Note: the PDK is modified. The flow below ran on IHP SG13G2 with a modified .lib file, in which the cells' delays, pin capacitances and power were randomly rescaled. The results are therefore not those of the original IHP SG13G2. The other PDK files (.lef, .gds, wire RC) are unchanged.

File: config.mk
export PLATFORM = ihp-sg13g2
export DESIGN_NAME = pixel_cfg_pattern_gen
export DESIGN_NICKNAME = d
export VERILOG_FILES = /design/src/rtl/pixel_cfg_pkg.sv /design/src/rtl/pixel_cfg_pattern_gen.sv
export SDC_FILE = /design/constraint.sdc
export NUM_CORES = 1
export LEC_CHECK = 0
export ABC_AREA = 1
export BUFFER_PORTS_ARGS = -buffer_cell sg13g2_buf_2
export CORE_AREA = 25 25 88 91
export DETAILED_ROUTE_END_ITERATION = 10
export DIE_AREA = 0 0 113 116
export LIB_FILES = /design/modified/sg13g2_stdcell_typ_1p20V_25C.lib
export PLACE_DENSITY = 0.74
export SLEW_MARGIN = 30
export SYNTH_ARGS = -nofsm -noshare
export SYNTH_HDL_FRONTEND = slang
export SYNTH_SLANG_ARGS = --single-unit
export TNS_END_PERCENT = 100
File: constraint.sdc
create_clock -name vclk -period 3.9
set_input_delay 0.78 -clock vclk [all_inputs]
set_output_delay 0.78 -clock vclk [all_outputs]
set_load 0.02 [all_outputs]
File: src/rtl/pixel_cfg_pkg.sv
// Shared types and default sizing for the pixel config sweep checker.
package pixel_cfg_pkg;

    localparam int unsigned NPIX_DEF = 180;
    localparam int unsigned AW_DEF   = 8;
    localparam int unsigned DW_DEF   = 15;
    localparam int unsigned TMO_DEF  = 16;
    localparam int unsigned ECW_DEF  = 16;

    typedef enum logic [2:0] {IDLE, ISSUE, WAIT, NEXT, DONE} state_e;

    typedef enum logic [1:0] {M_INCR, M_WALK1, M_CONST, M_CHECK} mode_e;

endpackage

File: src/rtl/pixel_cfg_pattern_gen.sv
// Combinational expected pixel config data for a given pattern mode, seed and address.
module pixel_cfg_pattern_gen
    import pixel_cfg_pkg::*;
#(
    parameter int unsigned AW = AW_DEF,
    parameter int unsigned DW = DW_DEF
) (
    input  mode_e         mode,
    input  logic [DW-1:0] seed,
    input  logic [AW-1:0] addr,
    output logic [DW-1:0] data
);

    logic [DW-1:0] addr_dw;
    int unsigned   bit_idx;

    always_comb begin
        addr_dw = DW'(addr);
        bit_idx = 32'(addr) % DW;
        unique case (mode)
            M_INCR:  data = seed + addr_dw;
            M_WALK1: data = DW'(1) << bit_idx;
            M_CONST: data = seed;
            M_CHECK: data = addr[0] ? ~seed : seed;
            default: data = seed;
        endcase
    end

endmodule

File: ihp-sg13g2_excerpts/config.mk
# Some lines of ihp-sg13g2/config.mk
# A value set with ?= is a default, which the design's own settings replace.
export DONT_USE_CELLS += \
sg13g2_lgcp_1 \
sg13g2_sighold \
sg13g2_slgcp_1 \
sg13g2_dfrbp_2
export IO_PLACER_V ?= Metal2
export IO_PLACER_H ?= Metal3
export MIN_ROUTING_LAYER    ?= Metal2
export MAX_ROUTING_LAYER    ?= Metal5
File: ihp-sg13g2_excerpts/tech.lef
# Some lines of ihp-sg13g2/lef/sg13g2_tech.lef
LAYER Metal1
  TYPE ROUTING ;
  DIRECTION HORIZONTAL ;
  PITCH 0.42 ;
  WIDTH 0.16 ;
END Metal1
LAYER Metal2
  TYPE ROUTING ;
  DIRECTION VERTICAL ;
  PITCH 0.48 ;
  WIDTH 0.20 ;
END Metal2
LAYER Metal3
  TYPE ROUTING ;
  DIRECTION HORIZONTAL ;
  PITCH 0.42 ;
  WIDTH 0.20 ;
END Metal3
LAYER Metal4
  TYPE ROUTING ;
  DIRECTION VERTICAL ;
  PITCH 0.48 ;
  WIDTH 0.20 ;
END Metal4
LAYER Metal5
  TYPE ROUTING ;
  DIRECTION HORIZONTAL ;
  PITCH 0.42 ;
  WIDTH 0.20 ;
END Metal5
# Some lines of ihp-sg13g2/lef/sg13g2_stdcell.lef
SITE CoreSite
  CLASS CORE ;
  SIZE 0.48 BY 3.78 ;
END CoreSite
File: ihp-sg13g2_excerpts/setRC.tcl
# Some lines of ihp-sg13g2/setRC.tcl
# Resistance in kohm and capacitance in pF, per um of wire. Final timing uses extracted values instead.
set_layer_rc -layer Metal2 -resistance 2.53519E-03 -capacitance 1.69121E-04
set_layer_rc -layer Metal3 -resistance 1.54329E-03 -capacitance 1.82832E-04
set_layer_rc -layer Metal4 -resistance 6.31424E-04 -capacitance 1.66454E-04
set_layer_rc -layer Metal5 -resistance 6.84051E-04 -capacitance 8.57431E-05
set_wire_rc -signal -resistance 2.07259E-03 -capacitance 1.73072E-04
set_wire_rc -clock -resistance 2.48603E-03 -capacitance 1.44812E-04
File: ihp-sg13g2_excerpts/modified/cells.lib
/* modified .lib (not the original values) */
/* Excerpt of the modified library that the flow read. It holds, for a selection of cell families,
   the type with the most instances after synthesis (run 1). Some cells of the worst setup path
   after layout (run 1) are included. Some of that path's arcs have their delay table, with only the
   index points near the path's slews and loads. Further tables are examples, with their first few
   index points only. Everything else is left out. */
/* /design/modified/sg13g2_stdcell_typ_1p20V_25C.lib (modified) */
library (sg13g2_stdcell_typ_1p20V_25C) {
  delay_model : table_lookup;
  capacitive_load_unit (1,pf);
  leakage_power_unit : "1pW";
  time_unit : "1ns";
  voltage_unit : "1V";
  input_threshold_pct_fall : 50;
  input_threshold_pct_rise : 50;
  nom_voltage : 1.2;
  output_threshold_pct_fall : 50;
  output_threshold_pct_rise : 50;
  slew_lower_threshold_pct_fall : 20;
  slew_lower_threshold_pct_rise : 20;
  slew_upper_threshold_pct_fall : 80;
  slew_upper_threshold_pct_rise : 80;
  power_lut_template (POWER_7x7ds1) {
    variable_1 : input_transition_time;
    variable_2 : total_output_net_capacitance;
  }
  lu_table_template (TIMING_DELAY_7x7ds1) {
    variable_1 : input_net_transition;
    variable_2 : total_output_net_capacitance;
  }
  cell (sg13g2_a21oi_1) {
    area : 9.072;
    cell_leakage_power : 84.713;
    pin (Y) {
      direction : "output";
      function : "!((A1*A2)+B1)";
      timing () {
        related_pin : "A1";
        timing_sense : negative_unate;
        timing_type : combinational;
        cell_rise (TIMING_DELAY_7x7ds1) {
          index_1 ("0.0186, 0.0966, 0.174");
          index_2 ("0.001, 0.0234");
          values ( \
            "0.032368, 0.123305", \
            "0.050127, 0.145702", \
            "0.0598483, 0.164532" \
          );
        }
      }
      internal_power () {
        related_pin : "B1";
        rise_power (POWER_7x7ds1) {
          index_1 ("0.0186, 0.0966, 0.174");
          index_2 ("0.001, 0.0234, 0.039");
          values ( \
            "0.0014772, 0.00177194, 0.00174475", \
            "0.00143805, 0.00160801, 0.00163964", \
            "0.00153949, 0.00155758, 0.00159678" \
          );
        }
      }
    }
    pin (A1) {
      direction : "input";
      capacitance : 0.00235086;
    }
    pin (A2) {
      direction : "input";
      capacitance : 0.0023786;
    }
    pin (B1) {
      direction : "input";
      capacitance : 0.00224507;
    }
  }
  cell (sg13g2_buf_1) {
    area : 7.2576;
    cell_leakage_power : 83.8409;
    pin (X) {
      direction : "output";
      function : "A";
    }
    pin (A) {
      direction : "input";
      capacitance : 0.00237656;
    }
  }
  cell (sg13g2_buf_2) {
    area : 9.072;
    pin (X) {
      direction : "output";
      function : "A";
      timing () {
        related_pin : "A";
        timing_sense : positive_unate;
        timing_type : combinational;
        cell_rise (TIMING_DELAY_7x7ds1) {
          index_1 ("0.0186, 0.0966");
          index_2 ("0.001, 0.0468, 0.078");
          values ( \
            "0.0392478, 0.0883414, 0.118977", \
            "0.0654559, 0.115306, 0.145908" \
          );
        }
      }
    }
    pin (A) {
      direction : "input";
      capacitance : 0.00275022;
    }
  }
  cell (sg13g2_inv_1) {
    area : 5.4432;
    cell_leakage_power : 55.4428;
    pin (Y) {
      direction : "output";
      function : "!(A)";
      timing () {
        related_pin : "A";
        timing_sense : negative_unate;
        timing_type : combinational;
        cell_rise (TIMING_DELAY_7x7ds1) {
          index_1 ("0.0186, 0.0966, 0.174");
          index_2 ("0.001, 0.0234");
          values ( \
            "0.0143953, 0.0594278", \
            "0.0278834, 0.0891653", \
            "0.0346215, 0.112721" \
          );
        }
      }
    }
    pin (A) {
      direction : "input";
      capacitance : 0.00215059;
    }
  }
  cell (sg13g2_nand2_1) {
    area : 7.2576;
    cell_leakage_power : 50.3723;
    pin (Y) {
      direction : "output";
      function : "!(A*B)";
      internal_power () {
        related_pin : "B";
        rise_power (POWER_7x7ds1) {
          index_1 ("0.0186, 0.0966, 0.174");
          index_2 ("0.001, 0.0234");
          values ( \
            "0.00191815, 0.00206323", \
            "0.00176814, 0.00192937", \
            "0.00188254, 0.00186873" \
          );
        }
      }
    }
    pin (A) {
      direction : "input";
      capacitance : 0.00253962;
    }
    pin (B) {
      direction : "input";
      capacitance : 0.00262075;
    }
  }
  cell (sg13g2_nand2_2) {
    area : 10.8864;
    pin (Y) {
      direction : "output";
      function : "!(A*B)";
      timing () {
        related_pin : "A";
        timing_sense : negative_unate;
        timing_type : combinational;
        cell_fall (TIMING_DELAY_7x7ds1) {
          index_1 ("0.0186, 0.0966");
          index_2 ("0.001, 0.0468, 0.078");
          values ( \
            "0.0183209, 0.0848014, 0.12869", \
            "0.0321184, 0.112124, 0.156546" \
          );
        }
      }
    }
    pin (A) {
      direction : "input";
      capacitance : 0.00492063;
    }
    pin (B) {
      direction : "input";
      capacitance : 0.00502755;
    }
  }
  cell (sg13g2_nand3_1) {
    area : 9.072;
    pin (Y) {
      direction : "output";
      function : "!(A*B*C)";
      timing () {
        related_pin : "A";
        timing_sense : negative_unate;
        timing_type : combinational;
        cell_fall (TIMING_DELAY_7x7ds1) {
          index_1 ("0.0186, 0.0966, 0.174");
          index_2 ("0.001, 0.0234");
          values ( \
            "0.0289935, 0.11896", \
            "0.0458176, 0.143273", \
            "0.0565179, 0.166537" \
          );
        }
      }
    }
    pin (A) {
      direction : "input";
      capacitance : 0.0025342;
    }
    pin (B) {
      direction : "input";
      capacitance : 0.00264835;
    }
    pin (C) {
      direction : "input";
      capacitance : 0.00262167;
    }
  }
  cell (sg13g2_nor2_1) {
    area : 7.2576;
    cell_leakage_power : 79.6066;
    pin (Y) {
      direction : "output";
      function : "!(A+B)";
    }
    pin (A) {
      direction : "input";
      capacitance : 0.00237173;
    }
    pin (B) {
      direction : "input";
      capacitance : 0.00227687;
    }
  }
  cell (sg13g2_nor2_2) {
    area : 10.8864;
    pin (Y) {
      direction : "output";
      function : "!(A+B)";
      timing () {
        related_pin : "B";
        timing_sense : negative_unate;
        timing_type : combinational;
        cell_rise (TIMING_DELAY_7x7ds1) {
          index_1 ("0.0186, 0.0966, 0.174");
          index_2 ("0.001, 0.0234, 0.039");
          values ( \
            "0.0251593, 0.0804469, 0.11743", \
            "0.0417838, 0.107926, 0.145739", \
            "0.0503383, 0.130907, 0.172064" \
          );
        }
      }
    }
    pin (A) {
      direction : "input";
      capacitance : 0.00452659;
    }
    pin (B) {
      direction : "input";
      capacitance : 0.00437137;
    }
  }
  cell (sg13g2_o21ai_1) {
    area : 9.072;
    cell_leakage_power : 113.976;
    pin (Y) {
      direction : "output";
      function : "!((A1+A2)*B1)";
      timing () {
        related_pin : "A1";
        timing_sense : negative_unate;
        timing_type : combinational;
        cell_rise (TIMING_DELAY_7x7ds1) {
          index_1 ("0.0186, 0.0966");
          index_2 ("0.001, 0.0234");
          values ( \
            "0.0655047, 0.219154", \
            "0.0934413, 0.250911" \
          );
        }
      }
    }
    pin (A1) {
      direction : "input";
      capacitance : 0.00269724;
    }
    pin (A2) {
      direction : "input";
      capacitance : 0.00267248;
    }
    pin (B1) {
      direction : "input";
      capacitance : 0.0025677;
    }
  }
  cell (sg13g2_xnor2_1) {
    area : 14.5152;
    cell_leakage_power : 95.4358;
    pin (Y) {
      direction : "output";
      function : "!(A^B)";
      timing () {
        related_pin : "B";
        timing_sense : non_unate;
        timing_type : combinational;
        cell_rise (TIMING_DELAY_7x7ds1) {
          index_1 ("0.0186, 0.0966");
          index_2 ("0.001, 0.0234");
          values ( \
            "0.0320552, 0.122543", \
            "0.0512986, 0.147032" \
          );
        }
      }
      internal_power () {
        related_pin : "B";
        rise_power (POWER_7x7ds1) {
          index_1 ("0.0186, 0.0966, 0.174");
          index_2 ("0.001, 0.0234");
          values ( \
            "0.00517053, 0.00514904", \
            "0.00495136, 0.00505383", \
            "0.00495498, 0.00506289" \
          );
        }
      }
    }
    pin (A) {
      direction : "input";
      capacitance : 0.00421634;
    }
    pin (B) {
      direction : "input";
      capacitance : 0.00381623;
    }
  }
}
The following results are with the modified .lib, not the original.
# Cells and area after synthesis (run 1), for the excerpt's cell types

Cells by type:

| library cell     | number | area of all instances (um^2) |
|---|---|---|
| nand2_1          | 48     | 348.4 |
| nand3_1          | 28     | 254.0 |
| inv_1            | 27     | 147.0 |
| xnor2_1          | 23     | 333.8 |
| a21oi_1          | 17     | 154.2 |
| nand2_2          | 15     | 163.3 |
| nor2_1           | 10     | 72.6 |
| nor2_2           | 4      | 43.5 |
| o21ai_1          | 3      | 27.2 |
| buf_1            | 2      | 14.5 |
| other types (13) | 41     | 454.9 |
| total            | 218    | 2013.5 |

# Cell delays on the worst setup path of the routed design (run 1)

Extracted parasitics: loads include the wires, and delays are computed at the effective capacitance, not at the whole load.

Path type: input -> output
Arrival at the input port: 0.7800 ns

Arcs:

| library cell | timing arc | edges      | input wire delay (ns) | slew at the input (ns) | output load (pF) | cell delay (ns) |
|---|---|---|---|---|---|---|
| buf_2        | A->X       | rise->rise | 0.0000                | 0.0001                 | 0.0231           | 0.0565 |
| nand2_2      | B->Y       | rise->fall | 0.0003                | 0.0393                 | 0.0075           | 0.0359 |
| nor2_2       | B->Y       | fall->rise | 0.0001                | 0.0240                 | 0.0122           | 0.0542 |
| nand2_2      | A->Y       | rise->fall | 0.0000                | 0.0535                 | 0.0056           | 0.0318 |
| nand2_2      | B->Y       | fall->rise | 0.0000                | 0.0231                 | 0.0143           | 0.0299 |
| nand2_2      | A->Y       | rise->fall | 0.0001                | 0.0272                 | 0.0118           | 0.0358 |
| xnor2_1      | B->Y       | fall->rise | 0.0001                | 0.0310                 | 0.0184           | 0.1061 |
| nand4_1      | D->Y       | rise->fall | 0.0001                | 0.1201                 | 0.0031           | 0.0868 |
| nand2_1      | A->Y       | fall->rise | 0.0000                | 0.0505                 | 0.0071           | 0.0338 |
| nand3_1      | B->Y       | rise->fall | 0.0001                | 0.0288                 | 0.0127           | 0.0844 |
| nand2_2      | A->Y       | fall->rise | 0.0001                | 0.0830                 | 0.0128           | 0.0382 |
| nand3_1      | A->Y       | rise->fall | 0.0001                | 0.0304                 | 0.0075           | 0.0578 |
| nor2_2       | B->Y       | fall->rise | 0.0001                | 0.0552                 | 0.0092           | 0.0549 |
| nand2_2      | B->Y       | rise->fall | 0.0001                | 0.0479                 | 0.0149           | 0.0489 |
| nand2_2      | A->Y       | fall->rise | 0.0002                | 0.0371                 | 0.0194           | 0.0354 |
| nand2b_2     | B->Y       | rise->fall | 0.0001                | 0.0336                 | 0.0089           | 0.0328 |
| xor2_1       | B->X       | fall->rise | 0.0001                | 0.0272                 | 0.0386           | 0.1863 |
| nand3_1      | B->Y       | rise->fall | 0.0007                | 0.2299                 | 0.0053           | 0.0905 |
| nand2_1      | A->Y       | fall->rise | 0.0000                | 0.0601                 | 0.0066           | 0.0348 |
| buf_2        | A->X       | rise->rise | 0.0001                | 0.0296                 | 0.0280           | 0.0716 |

Data arrival time: 1.9896 ns
Data required time: 3.1200 ns
Setup slack: 1.1304 ns

The following results are with the modified .lib, not the original.
==> results of run 1 <==
-- per-stage QoR --
step | instance area, sq um | cells
global route | 2384 | 259
CTS | 2384 | 259
detailed placement | 2384 | 259
finish | 2384 | 259
floorplan | 2014 | 218
global placement | 2384 | 259
-- final cells by class --
cell class | count | area [sq um]
timing repair buffer | 43 | 384.7
fill | 273 | 1626
multi-input combinational | 183 | 1805
inverter | 33 | 194.1
-- cell usage after synthesis (2+ instances only) --
cell and number:
a21o_1 2, a21oi_1 17, a21oi_2 2, a22oi_1 13, buf_1 2, inv_1 27, inv_2 5, nand2_1 48
nand2_2 15, nand2b_1 2, nand3_1 28, nand4_1 6, nor2_1 10, nor2_2 4, nor2b_1 2, o21ai_1 3
xnor2_1 23, xor2_1 4
-- power by group through the flow --
stage	logic, mW	registers [mW]	clock network, mW
global route	0.144	0	0
CTS	0.128	0	0
detailed placement	0.127	0	0
global placement	0.126	0	0
floorplan	0.0855	0	0
-- worst paths after layout --
| check | endpoint | cells past startpoint |
|---|---|---|
| worst max-delay path | data[6] | 20 |
| worst min-delay path | data[0] | 5 |
-- cells by family after synthesis --
family / share of synthesized area, %
buf+inv: 10.36
xor+xnor: 19.46
simple gates: 51.45
compound gates: 18.72
-- per-layer routing --
layer	share of wire (%)	track usage, %	up-vias
Metal5	0	0	-
Metal4	1.7	0	0
Metal3	43	7.643	30
Metal2	55	12.73	637
Metal1	-	-	799
==> metrics.md, run 1 <==
| Metric | Value |
|---|---|
| Status | completed |
| Cts repair resizes | 0 |
| Final period util | slightly above 70% |
| Post-route setup TNS | 0 ns |
| N_diodes | 0 |
| Crit Path Max Fanout | 8 |
| Initial antenna violation count | 0 |
| Pre-CTS WS | around 1.2 ns |
| Cell mode on critical path | nand2_2 |
| Sequential power | 0 mW |
| Row count | 17 |
| Register share of total power | 0% |
| CP max stage delay | 0.19 ns |
| Comb power | between 0.1 and 0.15 mW |
| Leak Pwr | 61.93 nW |
| Vias per std cell | approximately 5.7 |
| Via count | between 1k and 1.5k |
| Slew margin rel. | 90.66% |
| Synthesized cell area | roughly 2000 sq um |
| Highest Clock Rate | between 0.3 and 0.4 GHz |
| Clock buf count | 0 |
| Post-DP HPWL | roughly 4.3 mm |
| Worst setup margin | ~1.1 ns |
| Average footprint of a synthesized cell | 9.238 sq um |
| Top pwr grp | combinational cells |
| Total power | 0.1279 mW |
| Combinational share of power | 100.0% |
| FFs & Latches | 0 |
| Largest net degree at the start of global routing | 9 |
| YS warnings | 0 |
| Post-CTS Setup Inserts | 0 |
| First-pass GRT wire length | 7.920 mm |
| Crit-path slowest cell | xor2_1 |
| Leading post-synthesis cells by cell area | nand2_1 (17%), xnor2_1 (17%), nand3_1 (13%) |
| Worst path cell trace | buf_2, nand2_2, nor2_2, nand2_2, nand2_2, nand2_2, xnor2_1, nand4_1, nand2_1, nand3_1, nand2_2, nand3_1, nor2_2, nand2_2, nand2_2, nand2b_2, xor2_1, nand3_1, nand2_1, buf_2 |
| Worst setup path start | addr[5] |
| Gr ovfl total | 0 |
| Final #Nets | around 290 |
| Most frequent cells in the layout | nand2_1 (48), buf_2 (40), nand3_1 (28), inv_1 (27), xnor2_1 (23) |
| Net switching power of the design | approximately 0.084 mW |
| Post-synthesis sequential area ratio | 0% |
| Top Ports | 40 |
| Tap cells | 0 |
| Max-fanout violation count | 0 |
| Setup Viol. Count Final | 0 |
| Routability Congestion | approximately 0.50 |
| Wirelength per Cell | 18.78 um |
| Max Transition Viols Final | 0 |
| Hold_sp | seed[0] |
| Metal2 wire length | ~2.7 mm |
| CP startpoint kind | input pin |
| Worst min-delay path class | input pin to output pin |
| Critical Path RT | about 3.1 ns |
| Vias in the first global route | about 1.4k |
| Metal4 wire length | about 85 um |
| Arr. time, crit path | 1.99 ns |
| Min cycle time layout | ~2.8 ns |
| Layout Utilization | between 50% and 60% |
| GR Util All Layers | slightly below 5% |
| Max cap viols | 0 |
| Synth-to-layout area growth | 18.38% |
| Mapped Nets | approximately 240 |
| Core area | between 4000 and 5000 sq um |
| Int Pwr | 0.04374 mW |
| PwrDens | roughly 54 nW/um^2 |
| Yosys top cell by area | nand2_1 |
| Sequential cell area | 0 sq um |
| Routed wl Metal3 | 2.091 mm |
| Die width | around 110 um |
| Mapped Cells | about 220 |
| Sw Ratio | 65.74% |
| Unrepaired setup endpoints after global routing | false |
| Final hold slack | approximately 1.8 ns |
| # DRC | 0 |
| Kind of critical path | input pin to output pin |
| Crit path max-delay family | simple AND/OR/NAND/NOR gates |
| Detailed-router iteration count before antenna repair | 4 |
| Final Hold Viols | 0 |
| Die Span Y | about 120 um |
| 1st-iter DRT viols | between 50 and 60 |
| Slew of the pin with the lowest slew margin | between 0.2 and 0.25 ns |
| Die ar. | 13,110 sq um |
| Starting Density | around half |
| Share of cells above drive strength 1 | a little over a quarter |
| Commonest non-fill, non-tap cell in the layout | nand2_1 |
| CP bufs+invs | 2 |
| Routed Antenna Nets | 0 |
| IO buf count | 40 |
| Synth unique cells | 23 |
| # hold bufs at CTS | 0 |
| Worst VDD drop | between 1 and 1.5 mV |
| Yosys top cell area share | 17.30% |
| Crit path capture type | output pin |
| Total Wirelength | approximately 4.9 mm |
(Power assumes the default switching activity.)
==> run 2, diff against run 1 <==
Settings changed: CORE_AREA 25 25 88 91 to 25 25 89 92, DIE_AREA 0 0 113 116 to 0 0 114 117, PLACE_DENSITY 0.74 to 0.75.
Clock period 3.9 ns to 2.34 ns, I/O delays scaled along.
The following results are with the modified .lib, not the original.
==> run 2 against run 1 <==
Net effect:
- first-iteration DRC count fell by 1.7%
- largest power group unchanged
- sequential share of layout area unchanged
- clock-buffer cell count did not move
- setup slack lost 0.91 ns
- utilization shrank 0.90 points
- critical path type unchanged
- critical path depth did not move
- largest cell class unchanged
- sequential cell count is the same
- via count is 3.3% lower
==> metrics.md, run 2 (same netlist as run 1, synthesis figures left out) <==
| Metric | Value |
|---|---|
| PwrDens | 89.02 nW/um^2 (+66%) |
| Crit Path Max Fanout | 8 (unchanged) |
| Final period util | between 90% and 100% |
| Final #Nets | 286 (unchanged) |
| Placed Area | 2384 sq um (unchanged) |
| Hold path cells | 5 (unchanged) |
| Post-route setup TNS | 0 ns (unchanged) |
| GR Layer Usage Metal2 | 12.60% (-0.13 points) |
| Final Hold Viols | 0 (unchanged) |
| Final hold slack | 1.129 ns (-0.6241 ns) |
| Total Wirelength | 4.847 mm (-0.35%) |
| Metal2 wire length | 2.852 mm (+6.1%) |
| Crit path max-delay family | simple AND/OR/NAND/NOR gates |
| Die width | 114 um (+0.88%) |
| Critical Path RT | 1.87 ns (-1.25 ns) |
| Die Span Y | 117 um (+0.86%) |
| Max cap viols | 0 (unchanged) |
| Status | completed |
| Worst min-delay path class | input pin to output pin |
| Routability Congestion | 0.5205 (+4.7%) |
| Top pwr grp | combinational cells |
| Total number of cells along the worst setup path | 20 (unchanged) |
| Worst path cell trace | buf_2, nand2_2, nor2_2, nand2_2, nand2_2, nand2_2, xnor2_1, nand4_1, nand2_1, nand3_1, nand2_2, nand3_1, nor2_2, nand2_2, nand2_2, nand2b_2, xor2_1, nand3_1, nand2_1, buf_2 |
| CP bufs+invs | 2 (unchanged) |
| Largest net degree at the start of global routing | 9 (unchanged) |
| Via count | 1,417 (-3.3%) |
| Metal4 wire length | 41 um (-52%) |
| Pre-CTS WS | 0.2395 ns (-0.9273 ns) |
| Grt peak-use layer | Metal2 |
| Detailed-router iteration count before antenna repair | 4 (unchanged) |
| Total power | 0.2122 mW (+66%) |
| FFs & Latches | 0 (unchanged) |
| Comb power | 0.212 mW (+66%) |
| Max-fanout violation count | 0 (unchanged) |
| Metal3 usage | 7.361% (-0.28 points) |
| Worst VDD drop | 2.130 mV (+55%) |
| Worst setup margin | 0.2194 ns (-0.9110 ns) |
| # DRC | 0 (unchanged) |
| Net switching power of the design | 0.1393 mW (+66%) |
| Arr. time, crit path | 1.65 ns (-0.34 ns) |
| Cell mode on critical path | nand2_2 |
| # hold bufs at CTS | 0 (unchanged) |
| Combinational share of power | 100.0% (about the same) |
| 1st-iter DRT viols | 57 (-1.7%) |
| Synth-to-layout area growth | 18.38% (unchanged) |
| Sequential power | 0 mW |
| Dpl cells | 259 (unchanged) |
| Commonest non-fill, non-tap cell in the layout | nand2_1 |
| Tap cells | 0 (unchanged) |
| Highest Clock Rate | between 0.4 and 0.5 GHz |
| First-pass GRT wire length | 7.725 mm (-2.5%) |
| Unrepaired setup endpoints after global routing | false |
| Gr ovfl total | 0 (unchanged) |
| Sw Ratio | 65.63% (-0.12 points) |
| Slew margin rel. | 90.07% (-0.59 points) |
| Die ar. | 13,340 sq um (+1.8%) |
| Int Pwr | 0.07289 mW (+67%) |
| N_diodes | 0 (unchanged) |
| Cts repair resizes | 0 (unchanged) |
| Routed Antenna Nets | 0 (unchanged) |
| Most frequent cells in the layout | nand2_1 (48), buf_2 (40), nand3_1 (28), inv_1 (27), xnor2_1 (23) |
| Vias per std cell | 5.471 (-3.3%) |
| Hold_sp | seed[0] |
| Slew of the pin with the lowest slew margin | 0.2490 ns (+0.01490 ns) |
| Layout Cells excl Fill | 259 (unchanged) |
| Multi-input combinational cell area | 1805 sq um (unchanged) |
| Register share of total power | 0% (unchanged) |
| Vias in the first global route | 1,376 (-3.9%) |
| Wirelength per Cell | 18.71 um (-0.35%) |
| GR Util Metal4 | 0% (unchanged) |
| Post-CTS Setup Inserts | 0 (unchanged) |
| Top Ports | 40 (unchanged) |
| CP startpoint kind | input pin |
| Layout Utilization | 58.56% (-0.90 points) |
| Core area | 4072 sq um (+1.5%) |
| Initial antenna violation count | 0 (unchanged) |
| IO buf count | 40 (unchanged) |
| Crit-path slowest cell | xor2_1 |
| Min cycle time layout | around 2.1 ns |
| Clock buf count | 0 (unchanged) |
| Sequential cell area | 0 sq um (unchanged) |
| CP max stage delay | 0.17 ns (-0.02 ns) |
| GR Util All Layers | 4.868% (-0.10 points) |
| Share of cells above drive strength 1 | 26.64% (unchanged) |
| Leak Pwr | 62.77 nW (+1.4%) |
| Setup Viol. Count Final | 0 (unchanged) |
| Post-DP HPWL | 4.327 mm (+0.38%) |
| Routed wl Metal3 | 1.953 mm (-6.6%) |
| Max Transition Viols Final | 0 (unchanged) |
| Number of fill cells in the layout | 285 (+4.4%) |
| Worst hold endpoint | data[0] |
| Starting Density | 49.47% (-0.76 points) |
| Kind of critical path | input pin to output pin |
| Crit path capture type | output pin |
| Post-route design area | 2384 sq um (unchanged) |
| Row count | 17 (unchanged) |
## run 2: cell counts in the layout (fill, tap and decap cells not counted)
No cell type changed its count.
## run 2: tightest hold or removal path, stage by stage
cell and delay [ns]:
buf_2 0.04, nand2_1 0.03, nand3_1 0.03, nand2_1 0.03, buf_2 0.06
## run 2: layout make-up
cell class                 instances  share of cell area (%)
inverter                          33                   8.143
timing repair buffer              43                   16.13
multi-input combinational        183                   75.72
## run 2: power by group through the flow
stage / Combinational (mW) / Clock, mW / Sequential [mW]
CTS: 0.212 / 0 / 0
floorplan: 0.142 / 0 / 0
global route: 0.240 / 0 / 0
detailed placement: 0.212 / 0 / 0
global placement: 0.210 / 0 / 0
## run 2: per-layer routing
metal	vias to the layer above	share of wire (%)
Metal1	799	-
Metal2	602	59
Metal3	16	40
Metal4	0	0.85
Metal5	-	0
## run 2: worst max path at each step
| stage | startpoint | to | slack, ns |
|---|---|---|---|
| 2_1_floorplan | addr[5] | data[0] | 0.48 |
| 3_3_place_gp | addr[5] | data[7] | 0.26 |
| 3_5_place_dp | addr[5] | data[7] | 0.24 |
| 4_1_cts | addr[5] | data[7] | 0.24 |
| 5_1_grt | addr[5] | data[7] | 0.08 |
| 6_report | addr[5] | data[7] | 0.22 |
==> run 3, diff against run 2 <==
Settings changed: ABC_AREA 1 to default, CELL_PAD_IN_SITES_DETAIL_PLACEMENT from default to 1, CELL_PAD_IN_SITES_GLOBAL_PLACEMENT from default to 1, CORE_AREA 25 25 89 92 to 25 25 110 113, DIE_AREA 0 0 114 117 to 0 0 135 138, PLACE_DENSITY 0.75 to 0.77.
The following results are with the modified .lib, not the original.
==> run 3 against run 2 <==
Net effect:
- final area up 29%
- wire length increased by 72%
- highest routed layer unchanged
- largest power group unchanged
- synthesized cell count grew 23%
==> metrics.md, run 3 <==
| Metric | Value |
|---|---|
| Die width | 135 um (+18%) |
| N_diodes | 0 (unchanged) |
| Worst path cell trace | buf_2, buf_1, and3_1, a21o_1, o21ai_1, and4_1, o21ai_1, a221oi_1, a21oi_1, o21ai_1, a21o_1, buf_2 |
| Crit Path Max Fanout | 8 (unchanged) |
| Leak Pwr | 126.2 nW (+100%) |
| Post-synthesis sequential area ratio | 0% (unchanged) |
| Initial antenna violation count | 0 (unchanged) |
| Final period util | 92.84% (+2.2 points) |
| Largest net degree at the start of global routing | 9 (unchanged) |
| Worst min-delay path class | input pin to output pin |
| Vias in the first global route | 2,122 (+54%) |
| Number of fill cells in the layout | 588 (+110%) |
| Sequential power | 0 mW |
| Cts repair resizes | 0 (unchanged) |
| Hold path cells | 3 (-2) |
| Sw Ratio | 65.46% (-0.16 points) |
| Slew of the pin with the lowest slew margin | 0.2029 ns (-0.04610 ns) |
| Status | completed |
| GR Util All Layers | 5.844% (+0.98 points) |
| Top pwr grp | combinational cells |
| Crit path capture type | output pin |
| Most frequent cells in the layout | buf_2 (40), nor2_1 (35), o21ai_1 (33), nand2_1 (31), buf_1 (22) |
| Mapped Cells | 269 (+23%) |
| CP max stage delay | 0.17 ns (about the same) |
| Synth unique cells | 31 (+35%) |
| Register share of total power | 0% (unchanged) |
| Combinational share of power | 100.0% (about the same) |
| Critical Path RT | 1.87 ns (about the same) |
| Post-CTS Setup Inserts | 0 (unchanged) |
| Total number of cells along the worst setup path | 12 (-40%) |
| Commonest non-fill, non-tap cell in the layout | buf_2 |
| Mapped Nets | 294 (+21%) |
| Average footprint of a synthesized cell | 10.14 sq um (+9.8%) |
| Cell mode on critical path | o21ai_1 |
| Max Transition Viols Final | 0 (unchanged) |
| Via count | 2,090 (+47%) |
| Routability Congestion | 0.5182 (-0.44%) |
| YS warnings | 0 (unchanged) |
| Synthesized cell area | 2729 sq um (+35%) |
| Min cycle time layout | 2.172 ns (+0.05180 ns) |
| Starting Density | 38.84% (-11 points) |
| # DRC | 0 (unchanged) |
| Synth top cells by count | nor2_1 (35), o21ai_1 (33), nand2_1 (31) |
| Final Hold Viols | 0 (unchanged) |
| Worst setup margin | 0.1676 ns (-0.05180 ns) |
| Yosys top cell area share | 10.97% (-6.3 points) |
| 1st-iter DRT viols | 152 (+170%) |
| Worst VDD drop | 0.3771 mV (-82%) |
| Comb power | 0.234 mW (+10%) |
| Max-fanout violation count | 0 (unchanged) |
| Pre-CTS WS | 0.1896 ns (-0.04986 ns) |
| Die Span Y | 138 um (+18%) |
| Crit-path slowest cell | and4_1 |
| Yosys top cell by area | o21ai_1 |
| Dpl cells | 318 (+23%) |
| Row count | 22 (+5) |
| Routed Antenna Nets | 0 (unchanged) |
| Net switching power of the design | 0.1533 mW (+10%) |
| Core area | 7025 sq um (+73%) |
| Tap cells | 0 (unchanged) |
| Highest Clock Rate | 0.4603 GHz (-2.4%) |
| Max cap viols | 0 (unchanged) |
| Total Wirelength | 8.320 mm (+72%) |
| Slew margin rel. | 91.91% (+1.8 points) |
| Gr ovfl total | 0 (unchanged) |
| Die ar. | 18,630 sq um (+40%) |
| Share of cells above drive strength 1 | 14.47% (-12 points) |
| Vias per std cell | 6.572 (+20%) |
| IO buf count | 40 (unchanged) |
| Setup Viol. Count Final | 0 (unchanged) |
| Top Ports | 40 (unchanged) |
| Arr. time, crit path | 1.70 ns (+0.05 ns) |
| CP bufs+invs | 3 (+1) |
| Leading post-synthesis cells by cell area | o21ai_1 (11%), a21o_1 (9.3%), nor2_1 (9.3%) |
| Int Pwr | 0.08074 mW (+11%) |
| FFs & Latches | 0 (unchanged) |
| PwrDens | 75.86 nW/um^2 (-15%) |
| Layout Cells excl Fill | 318 (+23%) |
| Post-route setup TNS | 0 ns (unchanged) |
| Wirelength per Cell | 26.16 um (+40%) |
| Detailed-router iteration count before antenna repair | 4 (unchanged) |
| Post-DP HPWL | 7.163 mm (+66%) |
| Crit path max-delay family | compound AO/OA/AOI/OAI gates |
| Clock buf count | 0 (unchanged) |
| Kind of critical path | input pin to output pin |
| Final #Nets | 345 (+21%) |
| Sequential cell area | 0 sq um (unchanged) |
| Placed Area | 3086 sq um (+29%) |
| Unrepaired setup endpoints after global routing | false |
| # hold bufs at CTS | 0 (unchanged) |
| Most frequent cell after synthesis | nor2_1 |
| Synth-to-layout area growth | 13.10% |
| First-pass GRT wire length | 13.19 mm (+71%) |
| Post-route design area | 3086 sq um (+29%) |
| CP startpoint kind | input pin |
## run 3: routing by layer
metal   track usage (%)  wire length [um]
Metal5                0                 0
Metal4                0               279
Metal3            8.642              3485
Metal2            15.39              4556
## run 3: kinds of logic after synthesis
logic type                Yosys count  share of synthesized area (%)
buffers and inverters              25                          8.445
AOI/OAI and AO/OA                  89                          35.70
and+or+nand+nor                   130                          41.69
muxes                               6                          4.056
xor gates and xnor gates           19                          10.11
## run 3: stage by stage
step / total power [mW] / hold WS [ns] / util (%)
2_1_floorplan: 0.1494 / 1.035 / -
3_3_place_gp: 0.2260 / 1.128 / 43.93
3_5_place_dp: 0.2325 / 1.134 / 43.93
4_1_cts: 0.2339 / 1.136 / 43.93
5_1_grt: 0.2638 / 1.150 / 43.93
6_report: 0.2341 / 1.130 / 43.93
## run 3: area by class of cell
| cell class | instances | area, sq um | share of cell area, % |
|---|---|---|---|
| timing repair buffer | 62 | 522.5 | 16.93 |
| inverter | 12 | 65.32 | 2.116 |
| multi-input combinational | 244 | 2498 | 80.95 |
## run 3: worst paths after layout
kind	from	endpoint	slack, ns
setup / recovery	addr[7]	data[12]	0.17
hold / removal	mode[0]	data[13]	1.13
## run 3: power groups by stage
stage,sequential [mW],combinational (mW),clock [mW]
CTS,0,0.234,0
floorplan,0,0.149,0
detailed placement,0,0.233,0
global placement,0,0.226,0
global route,0,0.264,0
